<file path="config.mk">
export PLATFORM = ihp-sg13g2
export DESIGN_NAME = adc_seq_ctrl
export DESIGN_NICKNAME = d
export VERILOG_FILES = /design/src/rtl/adc_ctrl_pkg.sv /design/src/rtl/adc_sclk_gen.sv /design/src/rtl/adc_seq_ctrl.sv
export SDC_FILE = /design/constraint.sdc
export NUM_CORES = 1
export LEC_CHECK = 0
export ABC_AREA = 1
export BUFFER_PORTS_ARGS = -buffer_cell sg13g2_buf_4
export CAP_MARGIN = 40
export CORE_ASPECT_RATIO = 2
export CORE_MARGIN = 24
export CORE_UTILIZATION = 54
export CTS_CLUSTER_DIAMETER = 200
export DETAILED_ROUTE_END_ITERATION = 12
export PLACE_DENSITY = 0.74
export SETUP_SLACK_MARGIN = 0.05
export SYNTH_ARGS = -nofsm -noshare
export SYNTH_HDL_FRONTEND = slang
export SYNTH_SLANG_ARGS = --single-unit
export TNS_END_PERCENT = 20
</file>
<file path="constraint.sdc">
create_clock -name CLK -period 1.8 [get_ports CLK]
set_clock_uncertainty 0.15 [all_clocks]
set_input_delay 0 -clock CLK [delete_from_list [all_inputs] [get_ports CLK]]
set_output_delay 0 -clock CLK [all_outputs]
set_load 0.01 [all_outputs]
</file>
<file path="src/rtl/adc_ctrl_pkg.sv">
// Shared state encoding and default timing for the serial ADC sequencer.
package adc_ctrl_pkg;

    typedef enum logic [2:0] {
        IDLE,
        PRIME,
        SETUP,
        SHIFT,
        HOLD
    } adc_state_e;

    localparam int DEF_CLK_DIV   = 24;
    localparam int DEF_CONV_WAIT = 1024;
    localparam int ACC_W         = 11;

endpackage

</file>
<file path="src/rtl/adc_sclk_gen.sv">
// ADC serial clock generator: half-period tick counter, ADCLK toggle, and a
// count of completed ADCLK periods (incremented on each fall).
module adc_sclk_gen
    import adc_ctrl_pkg::*;
#(
    parameter int CLK_DIV = DEF_CLK_DIV
) (
    input  logic       clk_i,
    input  logic       rst_i,
    input  logic       en_i,
    input  logic       restart_i,
    output logic       sclk_o,
    output logic       rise_o,
    output logic       fall_o,
    output logic [2:0] bits_o
);

    localparam int              HC_W    = $clog2(CLK_DIV);
    localparam logic [HC_W-1:0] HC_LAST = HC_W'(CLK_DIV - 1);

    logic [HC_W-1:0] hcnt_q, hcnt_d;
    logic            sclk_q, sclk_d;
    logic [2:0]      bits_q, bits_d;
    logic            tick;

    // rise/fall flag the edge on which ADCLK is about to change
    assign tick   = en_i & ~restart_i & (hcnt_q == HC_LAST);
    assign rise_o = tick & ~sclk_q;
    assign fall_o = tick & sclk_q;
    assign sclk_o = sclk_q;
    assign bits_o = bits_q;

    always_comb begin
        hcnt_d = hcnt_q;
        sclk_d = sclk_q;
        bits_d = bits_q;
        if (restart_i) begin
            hcnt_d = '0;
            sclk_d = 1'b0;
            bits_d = 3'd0;
        end else if (en_i) begin
            if (tick) begin
                hcnt_d = '0;
                sclk_d = ~sclk_q;
                if (sclk_q) bits_d = bits_q + 3'd1;
            end else begin
                hcnt_d = hcnt_q + HC_W'(1);
            end
        end
    end

    always_ff @(posedge clk_i) begin
        if (rst_i) begin
            hcnt_q <= '0;
            sclk_q <= 1'b0;
            bits_q <= 3'd0;
        end else begin
            hcnt_q <= hcnt_d;
            sclk_q <= sclk_d;
            bits_q <= bits_d;
        end
    end

endmodule

</file>
<file path="src/rtl/adc_seq_ctrl.sv">
// Frame sequencer for an 8-bit serial ADC: prime after reset, shift one byte
// per frame, hold CS high for the conversion time, and average 2^n reads.
module adc_seq_ctrl
    import adc_ctrl_pkg::*;
#(
    parameter int CLK_DIV   = DEF_CLK_DIV,
    parameter int CONV_WAIT = DEF_CONV_WAIT
) (
    input  logic       CLK,
    input  logic       RST,
    input  logic       start,
    input  logic       auto_run,
    input  logic [1:0] avg_log2,
    output logic       busy,
    output logic       done,
    output logic [7:0] data,
    output logic       ADCSN,
    output logic       ADCLK,
    input  logic       ADDAT
);

    localparam int CNT_MAX = (CLK_DIV > CONV_WAIT) ? CLK_DIV : CONV_WAIT;
    localparam int CNT_W   = $clog2(CNT_MAX + 1);
    localparam logic [CNT_W-1:0] SETUP_LAST = CNT_W'(CLK_DIV);
    localparam logic [CNT_W-1:0] HOLD_LAST  = CNT_W'(CONV_WAIT - 1);

    adc_state_e       state_q, state_d;
    logic [CNT_W-1:0] cnt_q, cnt_d;
    logic             adcsn_q, adcsn_d;
    logic             busy_q, busy_d;
    logic             done_q, done_d;
    logic [7:0]       data_q, data_d;
    logic [ACC_W-1:0] acc_q, acc_d;
    logic [7:0]       sh_q, sh_d;
    logic [2:0]       rem_q, rem_d;
    logic [1:0]       avg_q, avg_d;
    logic             fin_q, fin_d;
    logic             prime_q, prime_d;

    logic             sclk_rise, sclk_fall, launch;
    logic [2:0]       sclk_bits;
    logic [ACC_W-1:0] sum;

    adc_sclk_gen #(.CLK_DIV(CLK_DIV)) u_sclk (
        .clk_i    (CLK),
        .rst_i    (RST),
        .en_i     (state_q == SHIFT),
        .restart_i(state_q != SHIFT),
        .sclk_o   (ADCLK),
        .rise_o   (sclk_rise),
        .fall_o   (sclk_fall),
        .bits_o   (sclk_bits)
    );

    assign sum   = acc_q + ACC_W'(sh_q);
    assign ADCSN = adcsn_q;
    assign busy  = busy_q;
    assign done  = done_q;
    assign data  = data_q;

    always_comb begin
        state_d = state_q;
        cnt_d   = cnt_q + CNT_W'(1);
        adcsn_d = adcsn_q;
        busy_d  = busy_q;
        done_d  = 1'b0;
        data_d  = data_q;
        acc_d   = acc_q;
        sh_d    = sh_q;
        rem_d   = rem_q;
        avg_d   = avg_q;
        fin_d   = fin_q;
        prime_d = prime_q;
        launch  = 1'b0;

        if (sclk_rise) sh_d = {sh_q[6:0], ADDAT};

        case (state_q)
            PRIME: begin
                state_d = SETUP;
                cnt_d   = '0;
                prime_d = 1'b1;
                fin_d   = 1'b1;
            end
            IDLE: launch = (start | auto_run) & ~busy_q;
            SETUP: begin
                adcsn_d = 1'b0;
                if (cnt_q == SETUP_LAST) state_d = SHIFT;
            end
            SHIFT: begin
                if (sclk_fall && sclk_bits == 3'd7) begin
                    adcsn_d = 1'b1;
                    state_d = HOLD;
                    cnt_d   = '0;
                    if (!prime_q) begin
                        if (rem_q == 3'd0) begin
                            data_d = 8'(sum >> avg_q);
                            done_d = 1'b1;
                            acc_d  = '0;
                            fin_d  = 1'b1;
                        end else begin
                            acc_d  = sum;
                            rem_d  = rem_q - 3'd1;
                            fin_d  = 1'b0;
                        end
                    end
                end
            end
            HOLD: begin
                if (cnt_q == HOLD_LAST) begin
                    prime_d = 1'b0;
                    if (!fin_q) begin
                        // Next averaged frame: CS falls right as the hold ends,
                        // so the SETUP count resumes one step in.
                        state_d = SETUP;
                        cnt_d   = CNT_W'(1);
                        adcsn_d = 1'b0;
                    end else if (auto_run && !prime_q) begin
                        launch  = 1'b1;
                    end else begin
                        state_d = IDLE;
                        busy_d  = 1'b0;
                    end
                end
            end
            default: state_d = PRIME;
        endcase

        if (launch) begin
            state_d = SETUP;
            cnt_d   = '0;
            busy_d  = 1'b1;
            avg_d   = avg_log2;
            rem_d   = 3'((4'd1 << avg_log2) - 4'd1);
        end
    end

    always_ff @(posedge CLK) begin
        if (RST) begin
            state_q <= PRIME;
            cnt_q   <= '0;
            adcsn_q <= 1'b1;
            busy_q  <= 1'b1;
            done_q  <= 1'b0;
            data_q  <= 8'h00;
            acc_q   <= '0;
            sh_q    <= 8'h00;
            rem_q   <= 3'd0;
            avg_q   <= 2'd0;
            fin_q   <= 1'b0;
            prime_q <= 1'b0;
        end else begin
            state_q <= state_d;
            cnt_q   <= cnt_d;
            adcsn_q <= adcsn_d;
            busy_q  <= busy_d;
            done_q  <= done_d;
            data_q  <= data_d;
            acc_q   <= acc_d;
            sh_q    <= sh_d;
            rem_q   <= rem_d;
            avg_q   <= avg_d;
            fin_q   <= fin_d;
            prime_q <= prime_d;
        end
    end

endmodule

</file>
==> results of run 1 <==
state kept, by name, summed over array words and instances (netlist names), 2 cells and up:
| signal | count |
|---|---|
| u_sclk.hcnt_q | 5 |
| state_q | 3 |
| rem_q | 3 |
| data | 8 |
| cnt_q | 11 |
| sh_q | 8 |
| u_sclk.bits_o | 3 |
| acc_q | 11 |
| avg_q | 2 |
synth_stat cells:
cell	number	area share, %
nor2b_1	7	1.1
nand4_1	6	1.1
nor4_1	3	0.55
nor2b_2	2	0.43
tiehi	1	0.12
nand2_2	11	2.0
a22oi_1	2	0.37
xnor2_1	3	0.74
nor3_2	1	0.28
nand2_1	65	8.0
or2_1	1	0.15
inv_8	1	0.31
nor2_1	40	4.9
a21o_1	1	0.21
nand2b_1	8	1.2
inv_1	47	4.3
nor2_2	9	1.7
nand3_1	19	2.9
dfrbpq_1	60	50
xor2_1	8	2.0
a21oi_1	47	7.2
o21ai_1	34	5.2
nor3_1	24	3.7
buf_2	2	0.31
buf_1	7	0.86
inv_2	3	0.37
and3_2	1	0.21
a21oi_2	1	0.25
path summary, 6_finish.rpt:
kind	start	endpoint	slack, ps
min	start	avg_q[0]	40
min reg2reg	data[1]	data[1]	160
max reg2reg	cnt_q[1]	rem_q[2]	40
max	cnt_q[1]	rem_q[2]	40
worst register-to-register path, stage delays in order, from the launching register on:
cell and delay, ps:
dfrbpq_2 190, nand2_2 60, nor2_2 80, nand2_2 60
nor2_2 70, nand2_2 60, nor2b_2 80, nand2_2 60
nor2b_2 70, nand2_2 70, nor2_2 80, nand2_2 50
nand2_2 70, nand3_1 90, o21ai_1 110, nor2_2 90
xor2_1 110, a21oi_2 70
per-stage QoR:
stage | util, % | setup slack (ps) | hold slack [ps]
finish | 75.3 | 41.9 | 44.7
global route | 75.3 | -84.8 | 54.4
CTS | 72.6 | 34.1 | 37.3
detailed placement | 63.6 | -77.4 | 34.2
global placement | 63.6 | -15.3 | 24.9
floorplan | - | 135 | -50.5
placed cells by master (no fill, tap or decap), types with 10 or more instances in the layout:
cell	n
nor2_2	11
a21oi_1	45
o21ai_1	34
nand3_1	19
nand2_2	20
buf_16	16
tiehi	60
dfrbpq_2	10
nor2_1	38
buf_1	49
dfrbpq_1	50
buf_4	19
inv_1	49
nand2_1	56
nor3_1	23
area by class of cell:
type | instances | area, um2 | area share [%]
flip-flops and latches | 60 | 2960 | 37.0
multi-input cells | 293 | 2670 | 33.4
clock buffers | 17 | 749 | 9.37
tie cells | 60 | 435 | 5.44
inverters | 51 | 303 | 3.79
repair buffers | 83 | 862 | 10.8
clock inverters | 4 | 21.8 | 0.272
per-layer routing:
metal / part of all wire [%] / GRT usage [%] / up-vias
Metal1: - / - / 1653
Metal2: 64 / 20.5 / 1347
Metal3: 31 / 7.40 / 91
Metal4: 5.1 / 0.439 / 0
Metal5: 0 / 0 / -
power breakdown:
group / switching (uW) / total [uW] / internal (uW)
clock: 490 / 1820 / 1330
combinational: 177 / 290 / 113
sequential: 38.7 / 1920 / 1890
cell families after synthesis:
logic type             Yosys count
flip-flops                      60
buffers and inverters           60
AO/OA/AOI/OAI                   85
XOR/XNOR                        11
AND/OR/NAND/NOR                197
other                            1
timing repair:
action	4_1_cts	5_1_grt
hold buffers	5	0
gates resized for setup	5	29
setup endpoints to repair	14	39
pin swaps	2	22
hold endpoints to repair	49	0
setup buffers	9	25
==> qor.yml, run 1 <==
final_layout:
  nets: 573
  layout-drive-gt1-share_pct: 17.8
  nFillCells: 490
  fin_cells: 568
  diodes: 0
  syn2layout_area_growth_pct: 35.0
  design_area_um2: 8000
worst_hold_path:
  hold_path_class: "in -> reg"
  min_path_cells: 6
yosys:
  synth-compound-area-share_pct: 13.2
  yosysSeqAreaShare_pct: 49.6
  synth_seq_cells: 60
  yosysWarnings: 1
  synthMuxAreaShare_pct: 0
  syn_avg_cell_area_um2: 14.3
  synth-simple-area-share_pct: 28.2
  synth_comb_area_leader: "simple AND/OR/NAND/NOR gates"
  synth_cells: 414
  synth_xor_area_share_pct: 2.70
  ys_types: 28
  syn_area_um2: 5920
floorplanning:
  rows: 38
  top_level_ports: 19
  tap_cells: 0
  coreArea_um2: 10600
  fp.dieH_um: 196
  start_util_pct: 55.8
  die_x_um: 122
  dieArea_um2: 23900
global_routing:
  grt_max_degree: 17
  grt_pass1_vias: 2858
  gr-total-overflow: 0
  antenna_found_initial: 0
  grt_pass1_wl_um: 17800
  grt.total_usage_pct: 6.76
sta:
  setup_viol: 0
  max-slew-margin-rel_pct: 88.7
  tightest_slew_ps: 284
  drv_slew: 0
  hold_violations: 0
  fin_crit_ps: 1760
  drv_fanout: 1
  rsz0062_at_grt: "true"
  fin_crit_sh_pct: 97.7
  clock.fmax_mhz: 569
  fin_setup_tns_ps: 0
clocking:
  tritoncts: "done"
  cts.sinks: 60
  htreeDepth: 4
  cts-root-buf: "buf_8"
  cts_buffer_depth: 2
  cts_buffers: 17
  clk_latency_ps: 290
  clk_pin_slew_ps: 30
run:
  max_cap_viol_count: 0
power:
  p_per_area_nw_per_um2: 505
  p_leak_uw: 0.215
  peakVddDrop_mv: 3.04
  power.total_uw: 4040
routing:
  dr.pass1.iters: 4
  metal4_length_um: 563
  wirelength_um: 11000
  wl_metal3_um: 3380
  metal2_length_um: 7020
  drtAntennaViolNets: 0
  wire_per_inst_um: 19.3
  num_vias: 3091
  drtIter0Drc: 175
  drc: 0
  viasPerCell: 5.44
setup_path:
  cp-end-kind: "register"
  slowest_delay_ps: 190
  cp.depth: 17
  cp_top_family: "simple AND/OR/NAND/NOR gates"
  reg2reg_depth: 17
  crit_arrival_ps: 1780
  critPathKind: "reg -> reg"
  crit_chain: "nand2_2 > nor2_2 > nand2_2 > nor2_2 > nand2_2 > nor2b_2 > nand2_2 > nor2b_2 > nand2_2 > nor2_2 > nand2_2 > nand2_2 > nand3_1 > o21ai_1 > nor2_2 > xor2_1 > a21oi_2"
  startpoint_type: "register"
  path_max_fanout: 7
  critical_path_buf_inv_count: 0
  cp_slowest_cell: "dfrbpq_2"
  crit_path_frequent_cell: "nand2_2"
  critPathRequiredTime_ps: 1820
outcome:
  status: "finished, violations left"
  violations: "fanout limit"
placed_design:
  place_hpwl_um: 8110
  port_buffers: 18
  dpl.cell_count: 508
  dpl-instance-area_um2: 6750
  gp_congestion: 0.461
Note: power is estimated with default switching activity, not from simulation.
==> run 2, diff against run 1 <==
--- a/config.mk
+++ b/config.mk
@@ -13,7 +13,7 @@
 export CORE_UTILIZATION = 54
 export CTS_CLUSTER_DIAMETER = 200
 export DETAILED_ROUTE_END_ITERATION = 12
-export PLACE_DENSITY = 0.74
+export PLACE_DENSITY_LB_ADDON = 0.1
 export SETUP_SLACK_MARGIN = 0.05
 export SYNTH_ARGS = -nofsm -noshare
 export SYNTH_HDL_FRONTEND = slang
==> constraint.sdc (replaced) <==
create_clock -name CLK -period 2.3 [get_ports CLK]
set_clock_uncertainty 0.15 [all_clocks]
set_input_delay 0 -clock CLK [delete_from_list [all_inputs] [get_ports CLK]]
set_output_delay 0 -clock CLK [all_outputs]
set_load 0.01 [all_outputs]
==> run 2 against run 1 <==
Compared with the run above:
- the flow still finishes with violations (fanout limit)
- final area is 5.8% lower
- combinational power shrank 32%
- worst hold slack gained 55 ps
- first-iteration DRC count increased by 6.9%
- register-to-register slack better by 260 ps
- global-route usage decreased by 0.17 points
- maximum frequency down 12%
- total power shrank 23%
- die area unchanged
- critical path type unchanged
==> qor.yml, run 2 (synthesis results as in run 1) <==
setup_path:
  critPathKind: "reg -> reg"
  cp-end-kind: "register"
  cp_slowest_cell: "nor3_1"
  startpoint_type: "register"
  crit_chain: "inv_2 > nor2_2 > nand2_2 > nor3_2 > inv_1 > nor2_2 > and3_2 > nand2_2 > nor2_2 > inv_2 > nor3_1 > buf_1 > nand2_1 > a21oi_1"
  cp_top_family: "simple AND/OR/NAND/NOR gates"
  critPathRequiredTime_ps: 2310  # +490 ps
  reg2reg_slack_ps: 300  # +260 ps
  slowest_delay_ps: 330  # +140 ps
  crit_path_frequent_cell: "nor2_2"
  crit_arrival_ps: 2000  # +220 ps
  critical_path_buf_inv_count: 4  # +4
  path_max_fanout: 6  # -1
final_layout:
  top_regs: "acc_q (11), cnt_q (11)"
  final_cell_mix: "nand2_1 (65), dfrbpq_1 (60), tiehi (60)"
  design_area_um2: 7530  # -5.8%
  post-route-util_pct: 70.9  # -4.4 points
  syn2layout_area_growth_pct: 27.2
  final_common_cell: "nand2_1"
  nets: 529  # -7.7%
  nFillCells: 533  # +8.8%
  diodes: 0  # unchanged
  layout-drive-gt1-share_pct: 12.4  # -5.4 points
  fin_cells: 524  # -7.7%
clocking:
  clk_latency_ps: 290  # about the same
  cts-root-buf: "buf_8"
  cts_buffer_depth: 2  # unchanged
  post_cts.repair.setup_buffers: 0  # -9
  htreeDepth: 4  # unchanged
  tritoncts: "done"
  clk_pin_slew_ps: 30  # about the same
  cts_buffers: 17  # unchanged
  cts.sinks: 60  # unchanged
placed_design:
  dpl-instance-area_um2: 6650  # -1.6%
  dpl.cell_count: 496  # -2.4%
  place_hpwl_um: 8010  # -1.2%
  gp_congestion: 0.492  # +6.7%
  port_buffers: 18  # unchanged
power:
  p_per_area_nw_per_um2: 414  # -18%
  p_leak_uw: 0.235  # +9.5%
  peakVddDrop_mv: 4.58  # +50%
floorplanning:
  start_util_pct: 55.8  # unchanged
  tap_cells: 0  # unchanged
  coreArea_um2: 10600  # unchanged
  rows: 38  # unchanged
  die_x_um: 122  # unchanged
  top_level_ports: 19  # unchanged
  dieArea_um2: 23900  # unchanged
  fp.dieH_um: 196  # unchanged
sta:
  drv_fanout: 1  # unchanged
  hold-worst-slack_ps: 99.3  # +54.6 ps
  fin_crit_sh_pct: 86.8  # -11 points
  drv_slew: 0  # unchanged
  max-slew-margin-rel_pct: 83.8  # -4.8 points
  rsz0062_at_grt: "false"
  hold_violations: 0  # unchanged
  fin_crit_ps: 2000  # +238 ps
  clock.fmax_mhz: 501  # -12%
  tightest_slew_ps: 405  # +121 ps
  setup_viol: 0  # unchanged
  fin_setup_tns_ps: 0  # unchanged
routing:
  viasPerCell: 5.51  # +1.2%
  drtAntennaViolNets: 0  # unchanged
  drc: 0  # unchanged
  drtIter0Drc: 187  # +6.9%
  dr.pass1.iters: 4  # unchanged
  wirelength_um: 10400  # -5.1%
  num_vias: 2886  # -6.6%
  wire_per_inst_um: 19.8  # +2.8%
global_routing:
  grt_max_degree: 17  # unchanged
  grt_pass1_wl_um: 17100  # -3.8%
  antenna_found_initial: 0  # unchanged
  grt_pass1_vias: 2822  # -1.3%
  grt.total_usage_pct: 6.59  # -0.17 points
  gr-total-overflow: 0  # unchanged
run:
  max_cap_viol_count: 0  # unchanged
outcome:
  status: "finished, violations left"
  violations: "fanout limit"
worst_hold_path:
  hold_path_class: "in -> reg"
-- run 2: worst paths after layout --
check | startpoint | endpoint | cells past startpoint
max | state_q[1] | acc_q[1] | 14
min | ADDAT | sh_q[0] | 4
max reg2reg | state_q[1] | acc_q[1] | 14
min reg2reg | u_sclk.hcnt_q[0] | u_sclk.hcnt_q[0] | 1
-- run 2: repair_timing --
action / CTS / global route
gates resized for setup: 0 / 0
endpoints found under the setup margin: 0 / 0
hold endpoints to repair: 30 / 0
hold buffers: 7 / 0
-- run 2: routing by layer --
metal   up-vias  wire, um  global-route usage (%)
Metal2     1219      6430                    19.2
Metal4        0       750                   0.591
Metal3       99      3220                    7.73
Metal1     1568         -                       -
Metal5        -         0                       0
-- run 2: cell type report --
| class | instances | area [um2] | area share (%) |
|---|---|---|---|
| clock inverter | 4 | 21.8 | 0.289 |
| multi-input combinational | 293 | 2610 | 34.7 |
| sequential | 60 | 2940 | 39.0 |
| inverter | 51 | 296 | 3.93 |
| tie | 60 | 435 | 5.78 |
| clock buffer | 17 | 749 | 9.95 |
| timing repair buffer | 39 | 479 | 6.36 |
-- run 2: report_power, final --
| group | switching (uW) | total (uW) | internal [uW] |
|---|---|---|---|
| combinational | 128 | 196 | 68.1 |
| sequential | 27.7 | 1500 | 1470 |
| clock | 380 | 1420 | 1040 |
| total | 536 | 3120 | 2580 |
-- run 2: worst min-delay path, cell delays in order --
cell and delay, ps:
dlygate4sd3_1 360, buf_4 70, inv_1 30, a21oi_1 50
-- run 2: stage by stage --
stage	total power (uW)	setup WS, ps
finish	3120	304
global route	3210	89.2
CTS	3130	294
detailed placement	1700	329
global placement	1690	373
floorplan	1640	635
==> run 3, diff against run 2 <==
--- a/config.mk
+++ b/config.mk
@@ -13,6 +13,7 @@
 export CORE_UTILIZATION = 54
 export CTS_CLUSTER_DIAMETER = 200
 export DETAILED_ROUTE_END_ITERATION = 12
+export GPL_TIMING_DRIVEN = 0
 export PLACE_DENSITY_LB_ADDON = 0.1
 export SETUP_SLACK_MARGIN = 0.05
 export SYNTH_ARGS = -nofsm -noshare
==> run 3 against run 2 <==
Compared with the run above:
- the flow still finishes with violations (fanout limit)
- total power grew 0.18%
- critical path depth grew 4
- non-clock buffer count grew 6
- combinational power is essentially flat
- core utilization grew 0.34 points
- setup slack lost 31 ps
- routed wire length shrank 0.53%
- first-iteration DRC count grew 5.9%
- largest power group unchanged
==> qor.yml, run 3 (synthesis results as in run 1) <==
clocking:
  clk_pin_slew_ps: 30  # about the same
  tritoncts: "done"
  cts_buffers: 17  # unchanged
  clk_latency_ps: 290  # about the same
  cts_buffer_depth: 2  # unchanged
  post_cts_resize_count: 0  # unchanged
  cts.sinks: 60  # unchanged
  htreeDepth: 4  # unchanged
  cts-root-buf: "buf_8"
run:
  max_cap_viol_count: 0  # unchanged
setup_path:
  cp_slowest_cell: "dfrbpq_1"
  critPathKind: "reg -> reg"
  startpoint_type: "register"
  critPathRequiredTime_ps: 2320  # about the same
  crit_path_frequent_cell: "nor2_2"
  path_max_fanout: 8  # +2
  crit_chain: "inv_2 > nor2_2 > nand2_2 > nor3_2 > inv_1 > nor2_2 > and3_2 > nand2_2 > nor2_2 > inv_2 > nor2_2 > nand2_2 > buf_1 > inv_2 > o21ai_1 > a21oi_1 > a21oi_1 > nor2_1"
  cp-end-kind: "register"
  slowest_delay_ps: 220  # -110 ps
  crit_arrival_ps: 2050  # +50 ps
floorplanning:
  coreArea_um2: 10600  # unchanged
  die_x_um: 122  # unchanged
  top_level_ports: 19  # unchanged
  rows: 38  # unchanged
  start_util_pct: 55.8  # unchanged
  fp.dieH_um: 196  # unchanged
  dieArea_um2: 23900  # unchanged
  tap_cells: 0  # unchanged
placed_design:
  place_hpwl_um: 8160  # +2.0%
  port_buffers: 18  # unchanged
  place_ws_ps: 270  # -59.0 ps
  dpl.cell_count: 503  # +1.4%
  gp_congestion: 0.459  # -6.6%
  dpl-instance-area_um2: 6700  # +0.79%
final_layout:
  diodes: 0  # unchanged
  fin_cells: 530  # +1.1%
  top_regs: "acc_q (11), cnt_q (11)"
  final_cell_mix: "nand2_1 (65), dfrbpq_1 (60), tiehi (60)"
  syn2layout_area_growth_pct: 27.8
  nets: 535  # +1.1%
  layout-drive-gt1-share_pct: 12.5  # +0.048 points
  design_area_um2: 7570  # +0.48%
  final_common_cell: "nand2_1"
global_routing:
  grt.total_usage_pct: 6.47  # -0.12 points
  antenna_found_initial: 0  # unchanged
  grt_pass1_vias: 2701  # -4.3%
  gr-total-overflow: 0  # unchanged
  grt_pass1_wl_um: 16800  # -1.7%
  grt_max_degree: 17  # unchanged
outcome:
  status: "finished, violations left"
  violations: "fanout limit"
sta:
  tightest_slew_ps: 315  # -90.1 ps
  clock.fmax_mhz: 493  # -1.5%
  drv_fanout: 1  # unchanged
  fin_crit_ps: 2030  # +30.5 ps
  hold_violations: 0  # unchanged
  final.setup.worst_slack_ps: 273  # -30.5 ps
  fin_crit_sh_pct: 88.1  # +1.3 points
  setup_viol: 0  # unchanged
  fin_setup_tns_ps: 0  # unchanged
  rsz0062_at_grt: "false"
  drv_slew: 0  # unchanged
  max-slew-margin-rel_pct: 87.4  # +3.6 points
routing:
  drtIter0Drc: 198  # +5.9%
  wl_metal3_um: 3280  # +1.6%
  viasPerCell: 5.40  # -1.9%
  drtAntennaViolNets: 0  # unchanged
  dr.pass1.iters: 4  # unchanged
  metal4_length_um: 787  # +4.9%
  metal2_length_um: 6280  # -2.3%
  num_vias: 2863  # -0.80%
  drc: 0  # unchanged
  wire_per_inst_um: 19.5  # -1.7%
  wirelength_um: 10300  # -0.53%
power:
  power.total_uw: 3120  # +0.18%
  p_leak_uw: 0.238  # +1.4%
  peakVddDrop_mv: 6.58  # +44%
  p_per_area_nw_per_um2: 413  # -0.30%
worst_hold_path:
  hold_path_class: "in -> reg"
run 3: cell types whose count changed in the layout (fill, tap and decap cells not counted), sizes merged:
cell / delta
dlygate4sd3: -1
buf: +7
run 3: area by class of cell:
| type | count | area, um2 |
|---|---|---|
| repair buffers | 36 | 446 |
| clock inverters | 4 | 21.8 |
| flip-flops and latches | 60 | 2940 |
| plain buffers | 9 | 68.9 |
| tie cells | 60 | 435 |
| multi-input cells | 293 | 2610 |
| inverters | 51 | 296 |
| fillers | 501 | 3050 |
| clock buffers | 17 | 749 |
run 3: timing repair:
item / in CTS / in global routing
hold buffers: 6 / 0
hold endpoints to repair: 17 / 0
setup endpoints to repair: 0 / 0
setup buffers: 0 / 0
run 3: metrics by stage:
step / hold slack [ps] / utilization, %
floorplan: -50.5 / -
global placement: 15.3 / 62.3
detailed placement: 35.7 / 63.1
CTS: 112 / 71.3
global route: 117 / 71.3
finish: 112 / 71.3
run 3: critical path: cells and delay by family, from the launching register on:
| family | cells | cell delay, ps |
|---|---|---|
| buffers and inverters | 5 | 460 |
| and+or+nand+nor | 10 | 880 |
| AOI/OAI and AO/OA | 3 | 190 |
| DFF | 1 | 220 |
run 3: final timing paths:
path	from	endpoint	slack [ps]	depth (start not counted)
setup reg to reg	state_q[1]	data[4]	270	18
hold reg to reg	u_sclk.hcnt_q[0]	u_sclk.hcnt_q[0]	130	1
setup / recovery	state_q[1]	data[4]	270	18
hold / removal	ADDAT	sh_q[0]	110	4
run 3: where the power goes:
group	internal (uW)	switching [uW]	total, uW
Combinational	68.2	128	197
Clock	1040	385	1430
Sequential	1470	28.6	1500
Total	2580	541	3120
run 3: per-layer routing:
| layer | vias up | track usage, % | part of all wire (%) |
|---|---|---|---|
| Metal1 | 1582 | - | - |
| Metal2 | 1181 | 19.2 | 61 |
| Metal3 | 100 | 7.59 | 32 |
| Metal4 | 0 | 0.191 | 7.6 |
| Metal5 | - | 0 | 0 |
